`config.mk`:
```
export PLATFORM = ihp-sg13g2
export DESIGN_NAME = tvm_buffer_writer_flat
export DESIGN_NICKNAME = d
export VERILOG_FILES = /design/src/rtl/tvm_buffer_pkg.sv /design/src/rtl/tvm_buffer_writer_if.sv /design/src/rtl/tvm_buffer_writer_stride_gen.sv /design/src/rtl/tvm_buffer_writer.sv /design/src/flat_wrapper.sv
export SDC_FILE = /design/constraint.sdc
export NUM_CORES = 1
export LEC_CHECK = 0
export CAP_MARGIN = 20
export CORE_MARGIN = 24
export CORE_UTILIZATION = 65
export DETAILED_ROUTE_END_ITERATION = 10
export DONT_BUFFER_PORTS = 1
export MAX_ROUTING_LAYER = Metal4
export PLACE_DENSITY = 0.84
export SETUP_SLACK_MARGIN = 0.3
export SLEW_MARGIN = 25
export SYNTH_ARGS = -nofsm -noshare
export SYNTH_HDL_FRONTEND = slang
export SYNTH_SLANG_ARGS = --single-unit
```
`constraint.sdc`:
```
create_clock -name clk -period 2.81 [get_ports clk]
set_input_delay 0.4215 -clock clk [delete_from_list [all_inputs] [get_ports clk]]
set_output_delay 0.4215 -clock clk [all_outputs]
set_load 0.03 [all_outputs]
```
`src/rtl/tvm_buffer_pkg.sv`:
```
// Shared definitions for the tvm_buffer writer: FSM state encoding and
// default command field widths.
package tvm_buffer_pkg;

  localparam int unsigned CMD_DATA_WIDTH = 8;
  localparam int unsigned CMD_LEN_WIDTH  = 16;

  typedef enum logic [1:0] {
    ST_IDLE = 2'd0,
    ST_RUN  = 2'd1,
    ST_DONE = 2'd2
  } wr_state_e;

endpackage

```
`src/rtl/tvm_buffer_writer_if.sv`:
```
// Command and write-port bundle between the burst writer and its environment.
// The master modport is the writer's view; slave is the environment's view.
interface tvm_buffer_writer_if
  import tvm_buffer_pkg::*;
#(
  parameter int DATA_WIDTH    = CMD_DATA_WIDTH,
  parameter int LEN_WIDTH     = CMD_LEN_WIDTH,
  parameter int WR_ADDR_WIDTH = 1
);

  logic                     cmd_valid;
  logic                     cmd_ready;
  logic [DATA_WIDTH-1:0]    cmd_base;
  logic [DATA_WIDTH-1:0]    cmd_stride;
  logic [LEN_WIDTH-1:0]     cmd_len;
  logic                     write_valid;
  logic                     write_ready;
  logic                     write_advance;
  logic [WR_ADDR_WIDTH-1:0] write_addr;
  logic [DATA_WIDTH-1:0]    write_data;
  logic                     busy;
  logic                     done;

  modport master (
    input  cmd_valid, cmd_base, cmd_stride, cmd_len, write_ready,
    output cmd_ready, write_valid, write_advance, write_addr, write_data,
           busy, done
  );

  modport slave (
    output cmd_valid, cmd_base, cmd_stride, cmd_len, write_ready,
    input  cmd_ready, write_valid, write_advance, write_addr, write_data,
           busy, done
  );

endinterface

```
`src/rtl/tvm_buffer_writer_stride_gen.sv`:
```
// Word generator: data accumulator, window offset and remaining-word counter.
// Flags for the word currently presented are precomputed one step ahead.
module tvm_stride_gen
  import tvm_buffer_pkg::*;
#(
  parameter int DATA_WIDTH    = CMD_DATA_WIDTH,
  parameter int LEN_WIDTH     = CMD_LEN_WIDTH,
  parameter int WR_WINDOW     = 1,
  parameter int WR_ADDR_WIDTH = 1
) (
  input  logic                     clk,
  input  logic                     rst,
  input  logic                     load,
  input  logic                     step,
  input  logic [DATA_WIDTH-1:0]    base,
  input  logic [DATA_WIDTH-1:0]    stride,
  input  logic [LEN_WIDTH-1:0]     len,
  output logic [DATA_WIDTH-1:0]    data,
  output logic [WR_ADDR_WIDTH-1:0] addr,
  output logic                     advance,
  output logic                     last
);

  localparam logic [WR_ADDR_WIDTH-1:0] ADDR_ZERO = {WR_ADDR_WIDTH{1'b0}};
  localparam logic [WR_ADDR_WIDTH-1:0] ADDR_ONE  = WR_ADDR_WIDTH'(1);
  localparam logic [WR_ADDR_WIDTH-1:0] ADDR_LAST = WR_ADDR_WIDTH'(WR_WINDOW - 1);
  localparam logic [LEN_WIDTH-1:0]     LEN_ONE   = LEN_WIDTH'(1);
  localparam logic [LEN_WIDTH-1:0]     LEN_TWO   = LEN_WIDTH'(2);

  logic [DATA_WIDTH-1:0]    acc_r;
  logic [DATA_WIDTH-1:0]    stride_r;
  logic [LEN_WIDTH-1:0]     remain_r;
  logic [WR_ADDR_WIDTH-1:0] addr_r;
  logic                     adv_r;
  logic                     last_r;
  logic [WR_ADDR_WIDTH-1:0] addr_nxt_s;

  // Next window offset, wrapping at the end of the window
  always_comb begin
    addr_nxt_s = ADDR_ZERO;
    if (addr_r == ADDR_LAST) begin
      addr_nxt_s = ADDR_ZERO;
    end else begin
      addr_nxt_s = addr_r + ADDR_ONE;
    end
  end

  // Accumulator, offset and down-counter; remain counts words still to send
  always_ff @(posedge clk or negedge rst) begin
    if (!rst) begin
      acc_r    <= {DATA_WIDTH{1'b0}};
      stride_r <= {DATA_WIDTH{1'b0}};
      remain_r <= {LEN_WIDTH{1'b0}};
      addr_r   <= ADDR_ZERO;
      adv_r    <= 1'b0;
      last_r   <= 1'b0;
    end else if (load) begin
      acc_r    <= base;
      stride_r <= stride;
      remain_r <= len;
      addr_r   <= ADDR_ZERO;
      adv_r    <= (ADDR_ZERO == ADDR_LAST) || (len == LEN_ONE);
      last_r   <= (len == LEN_ONE);
    end else if (step) begin
      acc_r    <= acc_r + stride_r;
      remain_r <= remain_r - LEN_ONE;
      addr_r   <= addr_nxt_s;
      adv_r    <= (addr_nxt_s == ADDR_LAST) || (remain_r == LEN_TWO);
      last_r   <= (remain_r == LEN_TWO);
    end else begin
      acc_r    <= acc_r;
      stride_r <= stride_r;
      remain_r <= remain_r;
      addr_r   <= addr_r;
      adv_r    <= adv_r;
      last_r   <= last_r;
    end
  end

  assign data    = acc_r;
  assign addr    = addr_r;
  assign advance = adv_r;
  assign last    = last_r;

endmodule

```
`src/rtl/tvm_buffer_writer.sv`:
```
// Burst writer: turns a (base, stride, len) command into a stream of
// windowed writes toward tvm_buffer, one word per cycle when not stalled.
module tvm_buffer_writer
  import tvm_buffer_pkg::*;
#(
  parameter int DATA_WIDTH    = CMD_DATA_WIDTH,
  parameter int LEN_WIDTH     = CMD_LEN_WIDTH,
  parameter int WR_WINDOW     = 1,
  parameter int WR_ADVANCE    = 1,
  parameter int WR_ADDR_WIDTH = 1
) (
  input logic                 clk,
  input logic                 rst,
  tvm_buffer_writer_if.master bus
);

  if (WR_ADVANCE != WR_WINDOW) begin : g_bad_advance
    $error("tvm_buffer_writer: WR_ADVANCE must equal WR_WINDOW");
  end
  if ((WR_WINDOW < 1) || ((2 ** WR_ADDR_WIDTH) < WR_WINDOW)) begin : g_bad_addr_width
    $error("tvm_buffer_writer: WR_ADDR_WIDTH too small for WR_WINDOW");
  end

  wr_state_e                state_r;
  logic                     cmd_ready_r;
  logic                     write_valid_r;
  logic                     busy_r;
  logic                     done_r;
  logic                     load_s;
  logic                     step_s;
  logic                     last_s;
  logic                     adv_s;
  logic [DATA_WIDTH-1:0]    data_s;
  logic [WR_ADDR_WIDTH-1:0] addr_s;

  // Command handshake and word-transfer strobes for the generator
  always_comb begin
    load_s = 1'b0;
    step_s = 1'b0;
    if (state_r == ST_IDLE) begin
      load_s = bus.cmd_valid & cmd_ready_r;
    end else if (state_r == ST_RUN) begin
      step_s = write_valid_r & bus.write_ready;
    end else begin
      load_s = 1'b0;
      step_s = 1'b0;
    end
  end

  tvm_stride_gen #(
    .DATA_WIDTH    (DATA_WIDTH),
    .LEN_WIDTH     (LEN_WIDTH),
    .WR_WINDOW     (WR_WINDOW),
    .WR_ADDR_WIDTH (WR_ADDR_WIDTH)
  ) u_stride_gen (
    .clk     (clk),
    .rst     (rst),
    .load    (load_s),
    .step    (step_s),
    .base    (bus.cmd_base),
    .stride  (bus.cmd_stride),
    .len     (bus.cmd_len),
    .data    (data_s),
    .addr    (addr_s),
    .advance (adv_s),
    .last    (last_s)
  );

  // Control FSM; cmd_ready stays low during reset and rises on the first edge after
  always_ff @(posedge clk or negedge rst) begin
    if (!rst) begin
      state_r       <= ST_IDLE;
      cmd_ready_r   <= 1'b0;
      write_valid_r <= 1'b0;
      busy_r        <= 1'b0;
      done_r        <= 1'b0;
    end else begin
      case (state_r)
        ST_IDLE: begin
          done_r <= 1'b0;
          if (load_s) begin
            cmd_ready_r <= 1'b0;
            if (bus.cmd_len != {LEN_WIDTH{1'b0}}) begin
              state_r       <= ST_RUN;
              write_valid_r <= 1'b1;
              busy_r        <= 1'b1;
            end else begin
              state_r <= ST_DONE;
              done_r  <= 1'b1;
            end
          end else begin
            cmd_ready_r <= 1'b1;
          end
        end
        ST_RUN: begin
          if (step_s && last_s) begin
            state_r       <= ST_DONE;
            write_valid_r <= 1'b0;
            busy_r        <= 1'b0;
            done_r        <= 1'b1;
          end else begin
            state_r <= ST_RUN;
          end
        end
        ST_DONE: begin
          state_r     <= ST_IDLE;
          done_r      <= 1'b0;
          cmd_ready_r <= 1'b1;
        end
        default: begin
          state_r       <= ST_IDLE;
          cmd_ready_r   <= 1'b0;
          write_valid_r <= 1'b0;
          busy_r        <= 1'b0;
          done_r        <= 1'b0;
        end
      endcase
    end
  end

  assign bus.cmd_ready     = cmd_ready_r;
  assign bus.write_valid   = write_valid_r;
  assign bus.write_advance = write_valid_r & adv_s;
  assign bus.write_addr    = addr_s;
  assign bus.write_data    = data_s;
  assign bus.busy          = busy_r;
  assign bus.done          = done_r;

endmodule
```
`src/flat_wrapper.sv`:
```
// flat-port wrapper written by rule: the top's interface ports become plain ports
module tvm_buffer_writer_flat import tvm_buffer_pkg::*;
#(
  parameter int DATA_WIDTH    = CMD_DATA_WIDTH,
  parameter int LEN_WIDTH     = CMD_LEN_WIDTH,
  parameter int WR_WINDOW     = 1,
  parameter int WR_ADVANCE    = 1,
  parameter int WR_ADDR_WIDTH = 1
)
  (clk, rst, bus_cmd_valid, bus_cmd_base, bus_cmd_stride, bus_cmd_len, bus_write_ready, bus_cmd_ready, bus_write_valid, bus_write_advance, bus_write_addr, bus_write_data, bus_busy, bus_done);
  tvm_buffer_writer_if #(.DATA_WIDTH(DATA_WIDTH), .LEN_WIDTH(LEN_WIDTH), .WR_ADDR_WIDTH(WR_ADDR_WIDTH)) bus_i ();
  input logic clk;
  input logic rst;
  input wire logic [$bits(bus_i.cmd_valid)-1:0] bus_cmd_valid;
  input wire logic [$bits(bus_i.cmd_base)-1:0] bus_cmd_base;
  input wire logic [$bits(bus_i.cmd_stride)-1:0] bus_cmd_stride;
  input wire logic [$bits(bus_i.cmd_len)-1:0] bus_cmd_len;
  input wire logic [$bits(bus_i.write_ready)-1:0] bus_write_ready;
  output wire logic [$bits(bus_i.cmd_ready)-1:0] bus_cmd_ready;
  output wire logic [$bits(bus_i.write_valid)-1:0] bus_write_valid;
  output wire logic [$bits(bus_i.write_advance)-1:0] bus_write_advance;
  output wire logic [$bits(bus_i.write_addr)-1:0] bus_write_addr;
  output wire logic [$bits(bus_i.write_data)-1:0] bus_write_data;
  output wire logic [$bits(bus_i.busy)-1:0] bus_busy;
  output wire logic [$bits(bus_i.done)-1:0] bus_done;
  assign bus_i.cmd_valid = bus_cmd_valid;
  assign bus_i.cmd_base = bus_cmd_base;
  assign bus_i.cmd_stride = bus_cmd_stride;
  assign bus_i.cmd_len = bus_cmd_len;
  assign bus_i.write_ready = bus_write_ready;
  assign bus_cmd_ready = bus_i.cmd_ready;
  assign bus_write_valid = bus_i.write_valid;
  assign bus_write_advance = bus_i.write_advance;
  assign bus_write_addr = bus_i.write_addr;
  assign bus_write_data = bus_i.write_data;
  assign bus_busy = bus_i.busy;
  assign bus_done = bus_i.done;
  tvm_buffer_writer #(.DATA_WIDTH(DATA_WIDTH), .LEN_WIDTH(LEN_WIDTH), .WR_WINDOW(WR_WINDOW), .WR_ADVANCE(WR_ADVANCE), .WR_ADDR_WIDTH(WR_ADDR_WIDTH)) u_core (.clk(clk), .rst(rst), .bus(bus_i));
endmodule
```
---- After elaboration in Yosys (flattened, before gate mapping) ----
Index checks and enable logic that the tools add are counted.
operators by class
  equal/unequal tests ..................... 7
  reduce and logical (&&, ||, !) cells .... 6
  bitwise gates (word level) .............. 5
  mux-type cells .......................... 28
  add/sub/neg operators ................... 3
operators with widths
  operator                                                number
  2-to-1 mux 16 bit                                       2
  2-to-1 mux 1 bit                                        17
  equality test 16 x 1 -> 1 bit (second input constant)   1
  equality test 16 x 2 -> 1 bit (second input constant)   1
  2-to-1 mux 8 bit                                        2
  nonzero test 16 bit                                     1
  subtractor 16 x 1 -> 16 bit (second input constant)     1
  adder 8 bit                                             1
  2-to-1 mux 2 bit                                        3
  case mux 1 bit (3 select lines)                         2
  inequality test 2 bit (second input constant)           2
  case mux 2 bit (2 select lines)                         1
  AND reduction 4 bit                                     1
  bitwise AND 1 bit                                       3
  equality test 2 x 1 -> 1 bit (second input constant)    1
  equality test 2 bit (second input constant)             1
  logical NOT 2 bit                                       1
  inequality test 2 x 1 -> 1 bit (second input constant)  1
  NOT 1 bit                                               2
  case mux 1 bit (2 select lines)                         1
  nonzero test 2 bit                                      1
  adder 1 bit (second input constant)                     1
  logical AND 1 bit                                       1
  logical OR 1 bit                                        1
storage, ports and cells
  flip-flop bits (word level) ............. 40
  output and inout bits ................... 14

---- Longest topological paths before layout ----
Gate-level depths: netlist (run 1).
  depth after elaboration ................. 6
  depth in mapped cells ................... 7

---- By module ----
From an unflattened synthesis (run 1), not the netlist that was laid out.
second synthesis, totals
  cells, all modules ...................... 258
  area total of the unflattened synthesis .. 4,109.5 µm²
by module, submodules not included
  module             seq. area each (µm²)  area an instance (µm²)  cells each  instances
  tvm_stride_gen     1,665.6               3,587.0                 226         1
  tvm_buffer_writer  244.9                 522.5                   32          1

---- Least setup slack after synthesis (run 1) ----
Ideal clock, no wire load.
  kind .................................... input -> register
  start ................................... input bus_write_ready
  end ..................................... register u_core.u_stride_gen.remain_r[6]
  path buffers ............................ 0
  stages .................................. 5
  setup time .............................. 0.122 ns
  arrival ................................. 1.086 ns
  data required time ...................... 2.688 ns
  setup slack ............................. 1.602 ns
  path through ............................ and3_2 > nand3b_1 > nor3_2 > nor2b_1 > o21ai_1
between the ends
  word-level cells in the longest chain between the ends .. 4
RTL lines
  item                                 line                                RTL
  start: declaration                   flat_wrapper.sv:18                  input wire logic [$bits(bus_i.write_ready)-1:0] bus_write_ready;
  bitwise AND 1 bit                    tvm_buffer_writer.sv:43             step_s = write_valid_r & bus.write_ready;
  2-to-1 mux 1 bit                     tvm_buffer_writer.sv:42             end else if (state_r == ST_RUN) begin
  2-to-1 mux 1 bit                     tvm_buffer_writer.sv:40             if (state_r == ST_IDLE) begin
  nonzero test 2 bit (no source line)  n/a
  end signal: assignment               tvm_buffer_writer_stride_gen.sv:60  remain_r <= len;
  end signal: assignment               tvm_buffer_writer_stride_gen.sv:66  remain_r <= remain_r - LEN_ONE;
  end signal: assignment               tvm_buffer_writer_stride_gen.sv:73  remain_r <= remain_r;
  end: declaration                     tvm_buffer_writer_stride_gen.sv:32  logic [LEN_WIDTH-1:0] remain_r;
No other way between the ends.
A chain may end at the register's enable or synchronous reset.

---- Final worst setup path (run 1) ----
  start ................................... register u_core.cmd_ready_r (netlist: u_core.bus.cmd_ready)
  end ..................................... register u_core.u_stride_gen.remain_r[10]
between the ends
  word-level cells in the longest chain between the ends .. 3
  elaborated cells between the ends (all ways) .. 4
  those cells by class .................... 2 x mux; 1 x bitwise; 1 x reduce/logical
RTL lines
  item                                                     line                                RTL
  start: declaration                                       tvm_buffer_writer.sv:25             logic cmd_ready_r;
  start signal: assignment                                 tvm_buffer_writer.sv:73             cmd_ready_r <= 1'b0;
  start signal: assignment                                 tvm_buffer_writer.sv:82             cmd_ready_r <= 1'b0;
  start signal: assignment                                 tvm_buffer_writer.sv:92             cmd_ready_r <= 1'b1;
  bitwise AND 1 bit *                                      tvm_buffer_writer.sv:41             load_s = bus.cmd_valid & cmd_ready_r;
  2-to-1 mux 1 bit *                                       tvm_buffer_writer.sv:40
  2-to-1 mux 16 bit or nonzero test 2 bit (tied branches)  n/a
  end signal: assignment                                   tvm_buffer_writer_stride_gen.sv:53  remain_r <= {LEN_WIDTH{1'b0}};
  end signal: assignment                                   tvm_buffer_writer_stride_gen.sv:60
  end signal: assignment                                   tvm_buffer_writer_stride_gen.sv:66
Every way passes the cells marked *; elsewhere a longest branch is shown, timed or not.

==> flow_summary_export.csv, run 1 <==
group,metric,value,unit
status,status,"finished, final reports clean",
timing,final.period_utilization,56.0,%
synth,synth-seq-cells,39,
final_layout,n_antenna_cell,0,
setup_path,critical_path_class,"register to register",
timing,max_freq,636,MHz
global_routing,grt_pass1_vias,1830,
clock_network,cts_buffers,9,
drt,ant_nets,0,
global_routing,gr-total-overflow,0,
timing,fin_skew,2.75,ps
timing,setup_viol_count_final,0,
clock_network,cts.sinks,39,
synth,synth.most_common_cell,"dfrbpq_1",
timing,setup_tns,0,ps
power,power_per_cell_area,515,nW/µm²
min_path,hold_depth,1,
run,drv_cap,0,
timing,finalHoldViolCount,0,
clock_network,cts_setup_buffers,0,
clock_network,hold_buffers,0,
place,placed_cells,258,
setup_path,critPathCaptureType,"register",
floorplanning,num_io_pins,50,
synth,ys_types,30,
synth,yosysWarningCount,1,
synth,synth_top_area_cell,"dfrbpq_1",
global_routing,grt_pass1_wl,11700,µm
drt,drt_iter0_drc,115,
setup_path,cp_max_fo,8,
final_layout,nFillCells,306,
final_layout,drive_above_1_share,4.85,%
final_layout,finalNonFillerCells,268,
power,p_leak,126,nW
synth,synth-compound-area-share,13.7,%
setup_path,max_stage_delay,290,ps
timing,relSlewSlack,86.9,%
timing,worst_pin_slew,329,ps
global_routing,grt_start_max_net_pins,40,
clock_network,cts_resized,0,
synth,synthesis.area,4020,µm²
clock_network,clock_latency,220,ps
setup_path,crit_top_cell,"buf_1",
final_layout,area_growth,2.71,%
final_layout,num-nets-final,305,
floorplanning,dieArea,16000,µm²
place,place_hpwl,5680,µm
power,peakVddDrop,5.23,mV
floorplanning,start_util,68.0,%
place,port_buffers,0,
drt,wl,7240,µm
synth,yosys.area_share.simple,27.6,%
clock_network,tritoncts,"built",
synth,netlist.area_leader.share,47.5,%
drt,drcViolationCount,0,
timing,rsz0062_at_grt,"no",
floorplanning,num_rows,20,
synth,synth_xor_xnor_area_share,4.69,%
global_routing,antenna_found_initial,0,
clock_network,cts-root-buf,"buf_4",
synth,synth_cells,259,
clock_network,clk_path_buf_depth,2,
timing,fin_crit,1570,ps
synth,ys_top_cells_by_area,"dfrbpq_1 (48%), nand2_1 (6.1%), o21ai_1 (5.2%), nor2_1 (4.2%), a21oi_1 (3.6%)",
drt,num_vias,1823,
setup_path,cp-start-kind,"register",
setup_path,cp_slowest_cell,"dfrbpq_1",
timing,drv_fanout,0,
drt,wl_per_cell,27.0,µm
setup_path,worstPathCellList,"nand2_1 > nor2b_1 > buf_1 > buf_1 > buf_1 > buf_1 > a21oi_1 > o21ai_1",
synth,synth.avg_cell_area,15.5,µm²
synth,yosysSeqAreaShare,47.5,%
synth,syn_nets,295,
synth,ys.flop_type,"dfrbpq_1",
synth,ys_top_cells_by_count,"dfrbpq_1 (39), nand2_1 (34), nor2_1 (23), o21ai_1 (23), a21oi_1 (16)",
floorplanning,die_h,127,µm
drt,drt_pass1_iterations,4,
synth,muxShareOfSynthArea,2.26,%
setup_path,critPathArrivalTime,1670,ps
clock_network,cts_max_level,3,
setup_path,critPathRequiredTime,2910,ps
min_path,hold_class,"register to register",
timing,final-max-slew-violation-count,0,
floorplanning,n_tap_cell,0,
floorplanning,coreArea,5910,µm²
setup_path,reg2regPathDepth,8,
place,gp_congestion,0.672,
global_routing,grtUsageTotal,9.13,%
floorplanning,die_w,127,µm
synth,synth_comb_area_leader,"simple AND/OR/NAND/NOR gates",
drt,viasPerCell,6.80,
clock_network,clkTransAtPathRegs,40,ps
cell type report:
cell class / count / area [µm²] / share of cell area, %
multi-input cells: 197 / 1940 / 47.0
flip-flops and latches: 39 / 1910 / 46.2
clock buffers: 9 / 131 / 3.16
repair buffers: 12 / 87.1 / 2.11
inverters: 9 / 49.0 / 1.19
tie cells: 1 / 7.26 / 0.176
clock inverters: 1 / 5.44 / 0.132
path summary, 6_finish.rpt:
check | from | slack (ps) | to
worst max-delay path | u_core.bus.cmd_ready | 1240 | u_core.u_stride_gen.remain_r[10]
worst min-delay path | u_core.u_stride_gen.advance | 290 | u_core.u_stride_gen.advance
worst max register to register | u_core.bus.cmd_ready | 1240 | u_core.u_stride_gen.remain_r[10]
worst min register to register | u_core.u_stride_gen.advance | 290 | u_core.u_stride_gen.advance
max in group asynchronous | rst | 2470 | u_core.u_stride_gen.remain_r[5]
min in group asynchronous | rst | 300 | u_core.u_stride_gen.remain_r[12]
cell families (layout without fill, tap and decap cells):
group | Yosys count | after routing
DFF | 39 | 39
AOI/OAI and AO/OA | 56 | 56
muxes | 5 | 5
xor gates and xnor gates | 13 | 13
buffers and inverters | 22 | 31
other | 1 | 1
and+or+nand+nor | 123 | 123
power by group:
group          switching (W)  total (W)  internal (W)
Clock               0.000116   0.000235      0.000118
Combinational       0.000292   0.000575      0.000283
Sequential          0.000232    0.00132       0.00108
worst max-delay path: cells and delay by family (launching register included):
family / cells / cell delay (ps)
AOI/OAI and AO/OA: 2 / 140
and+or+nand+nor: 2 / 320
buffers and inverters: 4 / 680
DFF: 1 / 290
metrics by stage:
stage	hold slack, ps	power [W]	area, µm²	worst slack (ps)	util, %
floorplan	262	0.00176	4020	1600	-
global placement	282	0.00186	4000	1240	67.5
detailed placement	279	0.00189	4000	1180	67.5
CTS	285	0.00213	4130	1220	69.8
global route	278	0.00225	4130	1100	69.8
finish	290	0.00213	4130	1240	69.8
metal layers:
metal   up-vias  wire length (µm)  part of all wire [%]  track usage (%)
Metal1      944                 -                     -                -
Metal2      847              3790                    52             17.3
Metal3       32              3290                    45             9.88
Metal4        0               164                   2.3                0
Metal5        -                 0                     0                -
registers in the layout, indices dropped and copies added (netlist names), 2 cells and up:
signal and flops:
u_core.u_stride_gen.remain_r 16, u_core.u_stride_gen.data 8, u_core.state_r 2, u_core.u_stride_gen.stride_r 8
cells in the final DEF, fill, tap and decap left out, drive strengths merged:
cell type and count:
a21o 5, a21oi 16, a221oi 1, a22oi 11, and2 5, and3 1
and4 2, buf 21, dfrbpq 39, inv 10, mux2 5, nand2 34
nand2b 8, nand3 9, nand3b 10, nand4 5, nor2 23, nor2b 8
nor3 9, nor4 5, o21ai 23, or2 2, or4 2, tielo 1
xnor2 7, xor2 6
Note: power is estimated with default switching activity, not from simulation.
==> inputs of run 2 (changes only) <==
- CORE_UTILIZATION: 65 -> 62
- PLACE_DENSITY: 0.84 -> 0.81
- clock period: 2.81 -> 1.6 ns (I/O delays scaled with it)
==> run 2 against run 1 <==
Compared with the run above: design area grew 4.2%; clock skew grew 1.1 ps; setup slack lost 860 ps; non-clock buffer count rose by 17; global-route usage decreased by 0.15 points; combinational power rose by 83%; first-iteration DRC count down 23%; sequential share of layout area fell by 1.7 points; total power increased by 77%.
==> flow_summary_export.csv, run 2 (synthesis results as in run 1) <==
group,metric,value,unit
final_layout,largest_register,"u_core.u_stride_gen.remain_r",
setup_path,critPathRequiredTime,1700,ps
drt,metal2_length,3870,µm
clock_network,cts_buffers,9,
final_layout,area_growth,6.99,%
clock_network,cts_max_level,3,
global_routing,antenna_found_initial,0,
timing,finalHoldViolCount,0,
setup_path,timing.rr.end,"u_core.u_stride_gen.remain_r[12]",
drt,num_vias,1855,
floorplanning,num_rows,20,
final_layout,drive_above_1_share,10.5,%
setup_path,critical_path_class,"register to register",
place,place_hpwl,5650,µm
floorplanning,die_w,129,µm
global_routing,grt_pass1_wl,11600,µm
global_routing,grt_pass1_vias,1861,
setup_path,r2r_slack,380,ps
setup_path,critPathArrivalTime,1330,ps
timing,final-max-slew-violation-count,0,
power,peakVddDrop,10.9,mV
clock_network,cts.sinks,39,
floorplanning,n_tap_cell,0,
final_layout,layout_commonest_cell,"dfrbpq_1",
drt,wl_metal4,94,µm
drt,drt_pass1_iterations,4,
power,p_leak,131,nW
drt,viasPerCell,6.51,
final_layout,n_antenna_cell,0,
drt,wl,7350,µm
clock_network,cts-root-buf,"buf_4",
setup_path,reg2regPathDepth,7,
drt,ant_nets,0,
place,gp_congestion,0.618,
setup_path,r2r-start,"u_core.state_r[0]",
clock_network,tritoncts,"built",
place,port_buffers,0,
timing,drv_fanout,0,
status,status,"finished, final reports clean",
run,drv_cap,0,
clock_network,clkTransAtPathRegs,40,ps
drt,wl_per_cell,25.8,µm
global_routing,grtUsageTotal,8.98,%
final_layout,final_cell_area,4300,µm²
timing,max_freq,818,MHz
setup_path,cp_max_fo,6,
setup_path,critPathCaptureType,"register",
floorplanning,coreArea,6060,µm²
timing,relSlewSlack,88.6,%
final_layout,final_cell_mix,"dfrbpq_1 (36), nand2_1 (33), o21ai_1 (23)",
final_layout,num-nets-final,322,
global_routing,gr-total-overflow,0,
floorplanning,num_io_pins,50,
clock_network,clk_path_buf_depth,2,
global_routing,grt_start_max_net_pins,40,
drt,drt_iter0_drc,89,
timing,worst_pin_slew,287,ps
floorplanning,dieArea,16500,µm²
drt,drcViolationCount,0,
timing,fin_crit,1220,ps
timing,whs,115,ps
floorplanning,start_util,66.4,%
timing,setup_viol_count_final,0,
timing,fin_skew,3.90,ps
clock_network,clock_latency,220,ps
drt,dr_wl_metal3,3380,µm
place,dpl-instance-area,4030,µm²
final_layout,nFillCells,295,
setup_path,cp-start-kind,"register",
timing,final.period_utilization,76.4,%
final_layout,regArea,1920,µm²
power,power,0.00377,W
timing,setup_tns,0,ps
floorplanning,die_h,129,µm
power,power_per_cell_area,876,nW/µm²
final_layout,multi_input_comb_area,1960,µm²
final_layout,largest_reg_flops,16,
timing,rsz0062_at_grt,"yes",
min_path,hold_class,"primary input to asynchronous set/reset pin",
run 2: cell types whose count changed in the layout (fill, tap and decap cells not counted):
cell,previous run,this run
buf_4,9,11
buf_2,0,7
nor2_2,0,2
nor2b_2,1,2
and4_2,0,1
nand2_2,0,1
and4_1,2,1
dfrbpq_1,39,36
buf_1,12,20
nand2_1,34,33
nor2_1,23,21
nor2b_1,7,6
dfrbpq_2,0,3
run 2: timing repair:
action | CTS | global route
pin swaps | 2 | 5
resized for setup | 1 | 9
setup buffers | 2 | 11
hold buffers | 0 | 0
setup endpoints to repair | 7 | 28
run 2: how the worst max path moves through the flow:
stage | start | to
6_report | u_core.state_r[0] | u_core.u_stride_gen.remain_r[12]
5_1_grt | u_core.state_r[0] | u_core.u_stride_gen.remain_r[4]
4_1_cts | u_core.state_r[0] | u_core.u_stride_gen.remain_r[5]
3_5_place_dp | u_core.u_stride_gen.data[1] | u_core.u_stride_gen.data[7]
3_3_place_gp | u_core.bus.cmd_ready | u_core.u_stride_gen.data[7]
2_1_floorplan | u_core.state_r[0] | u_core.u_stride_gen.remain_r[6]
run 2: power by group:
part	internal (W)	switching [W]
clock	0.000208	0.000211
combinational	0.000535	0.000520
sequential	0.00191	0.000384
run 2: final cells by class:
cell class	instances	share of cell area [%]
Clock buffer	9	3.04
Clock inverter	1	0.126
Inverter	9	1.14
Multi-Input combinational cell	197	45.5
Sequential cell	39	44.5
Tie cell	1	0.169
Timing Repair Buffer	29	5.52
run 2: critical path, cell delays in order, from the launching register on:
cell and delay, ps:
dfrbpq_1 240, nor2b_2 160, and3_2 190, and4_2 210, buf_2 100, nand2b_1 60, a21oi_1 80, o21ai_1 60
run 2: per-layer routing:
| layer | part of all wire, % | global-route usage, % | up-vias |
|---|---|---|---|
| Metal2 | 53 | 15.9 | 844 |
| Metal3 | 46 | 10.6 | 23 |
| Metal5 | 0 | - | - |
| Metal4 | 1.3 | 0 | 0 |
| Metal1 | - | - | 988 |
run 2: stage by stage:
step                      util, %  std cells  setup slack, ps
after floorplan                 -        259              444
after detailed placement     66.5        262              274
after CTS                    69.0        274              315
after global placement       66.5        262              299
after global routing         71.0        285              287
final                        71.0        285              378
==> inputs of run 3 (changes only) <==
- CORE_UTILIZATION: 62 -> 56
- PLACE_DENSITY: 0.81 -> 0.77
- clock period: 1.6 -> 1 ns (I/O delays scaled with it)
==> run 3 against run 2 <==
Compared with the run above: the run now ends with setup timing unresolved; sequential cell count stayed put; hold slack worse by 96 ps; sequential share of layout area is 11 points lower; register-to-register slack worse by 670 ps; core utilization is 16 points higher; cell count is 29% higher; clock power is 89% higher; die area is 6.7% higher; setup slack worse by 670 ps; first-iteration DRC count grew to 2.7 times the previous value.
==> flow_summary_export.csv, run 3 (synthesis results as in run 1) <==
group,metric,value,unit
global_routing,grt_pass1_wl,15400,µm
setup_path,max_stage_delay,200,ps
floorplanning,n_tap_cell,0,
power,power_per_cell_area,1350,nW/µm²
clock_network,clock_latency,230,ps
place,place_hpwl,6380,µm
place,dp_slack,-171,ps
timing,final.period_utilization,129,%
setup_path,crit_end,"u_core.u_stride_gen.data[7]",
setup_path,critical_path_class,"register to register",
timing,setup_ws,-289,ps
setup_path,timing.rr.end,"u_core.u_stride_gen.data[7]",
status,status,"complete, but fails checks",
timing,worst_pin_slew,210,ps
clock_network,cts_max_level,3,
final_layout,final_cell_mix,"buf_1 (55), nand2_1 (27), dfrbpq_1 (26)",
timing,finalHoldViolCount,0,
setup_path,cp_max_fo,6,
setup_path,r2r-start,"u_core.state_r[0]",
drt,wl_per_cell,31.5,µm
drt,drt_pass1_iterations,4,
drt,viasPerCell,6.67,
final_layout,finalNonFillerCells,368,
timing,fin_crit,1290,ps
setup_path,cp-start-kind,"register",
power,peakVddDrop,10.7,mV
final_layout,drive_above_1_share,30.2,%
timing,whs,18.9,ps
drt,num_vias,2455,
floorplanning,die_w,133,µm
place,port_buffers,0,
drt,metal2_length,5920,µm
timing,drv_fanout,0,
final_layout,layout_commonest_cell,"buf_1",
timing,max_freq,776,MHz
floorplanning,start_util,60.0,%
clock_network,cts.sinks,39,
final_layout,area_growth,44.2,%
place,placed_cells,315,
floorplanning,dieArea,17600,µm²
clock_network,clkTransAtPathRegs,50,ps
final_layout,n_antenna_cell,0,
floorplanning,die_h,133,µm
clock_network,cts_buffers,9,
timing,relSlewSlack,91.6,%
clock_network,cts-root-buf,"buf_4",
floorplanning,coreArea,6710,µm²
place,dpl-instance-area,4530,µm²
setup_path,critPathRequiredTime,1100,ps
final_layout,final_cell_area,5800,µm²
drt,wl,11600,µm
setup_path,r2r_slack,-290,ps
setup_path,cp_slowest_cell,"dfrbpq_2",
global_routing,antenna_found_initial,0,
run,drv_cap,0,
drt,wl_metal4,1090,µm
global_routing,grtUsageTotal,10.8,%
setup_path,crit_top_cell,"buf_8",
drt,dr_wl_metal3,4580,µm
setup_path,critPathCaptureType,"register",
floorplanning,num_rows,21,
timing,rsz0062_at_grt,"yes",
final_layout,largest_register,"u_core.u_stride_gen.remain_r",
clock_network,tritoncts,"built",
global_routing,gr-total-overflow,0,
setup_path,startpoint,"u_core.state_r[0]",
timing,setup_viol_count_final,39,
final_layout,largest_reg_flops,16,
drt,drcViolationCount,0,
setup_path,reg2regPathDepth,9,
floorplanning,num_io_pins,50,
global_routing,grt_start_max_net_pins,40,
timing,final-max-slew-violation-count,0,
place,gp_congestion,0.639,
status,violations,"setup timing",
drt,ant_nets,0,
min_path,hold_class,"primary input to asynchronous set/reset pin",
setup_path,worstPathCellList,"buf_8 > buf_8 > nor2_2 > nor2b_2 > buf_8 > buf_1 > or4_1 > a21oi_1 > nand3b_1",
timing,fin_skew,12.7,ps
timing,setup_tns,-6360,ps
clock_network,clk_path_buf_depth,2,
drt,dr.max_layer_used,"Metal4",
setup_path,critPathArrivalTime,1390,ps
power,p_leak,119,nW
final_layout,num-nets-final,399,
drt,drt_iter0_drc,239,
global_routing,grt_pass1_vias,2313,
-- run 3: changes by cell type in the layout (fill, tap and decap cells not counted), sizes merged --
| cell | change |
|---|---|
| dlygate4sd3 | +1 |
| buf | +82 |
-- run 3: layout make-up --
cell class	count	area, µm²
fill	211	904
sequential	39	1930
inverter	9	49.0
clock buffer	15	174
multi-input combinational	197	2080
clock inverter	1	5.44
tie	1	7.26
timing repair buffer	106	1550
-- run 3: per-layer routing --
| layer | vias to the layer above | global-route usage (%) |
|---|---|---|
| Metal4 | 0 | 0.522 |
| Metal3 | 177 | 11.2 |
| Metal5 | - | - |
| Metal1 | 1150 | - |
| Metal2 | 1128 | 20.5 |
-- run 3: worst min-delay path by stage --
| stage | end | slack [ps] | depth (start not counted) | from |
|---|---|---|---|---|
| 5_1_grt | u_core.u_stride_gen.stride_r[7] | 4 | 2 | bus_cmd_stride[7] |
| 6_report | u_core.bus.done | 20 | 0 | rst |
| 3_5_place_dp | u_core.u_stride_gen.data[0] | 250 | 2 | bus_cmd_base[0] |
| 4_1_cts | u_core.u_stride_gen.data[0] | 10 | 2 | bus_cmd_base[0] |
| 3_3_place_gp | u_core.u_stride_gen.stride_r[6] | 250 | 2 | bus_cmd_stride[6] |
| 2_1_floorplan | u_core.bus.busy | 250 | 0 | rst |
-- run 3: through the flow --
stage          power [W]  utilization [%]
5_1_grt          0.00817             86.5
6_report         0.00783             86.5
4_1_cts          0.00723             82.6
2_1_floorplan    0.00503                -
3_5_place_dp     0.00574             67.5
3_3_place_gp     0.00564             67.5
-- run 3: critical path: cells and delay by family (launching register included) --
family	cells	cell delay [ps]
compound gates	1	100
buf+inv	4	360
flops	1	200
simple gates	4	500
-- run 3: power breakdown --
group / switching (W) / internal [W]
Sequential: 0.000404 / 0.00309
Clock: 0.000392 / 0.000401
Combinational: 0.00174 / 0.00181
Total: 0.00254 / 0.00530
-- run 3: what timing repair did --
| item | CTS | global route |
|---|---|---|
| setup buffers | 29 | 7 |
| endpoints found under the setup margin | 51 | 51 |
| hold buffers | 0 | 1 |
| resized for setup | 87 | 29 |
| endpoints found under the hold margin | 0 | 1 |
| pin swaps | 31 | 22 |
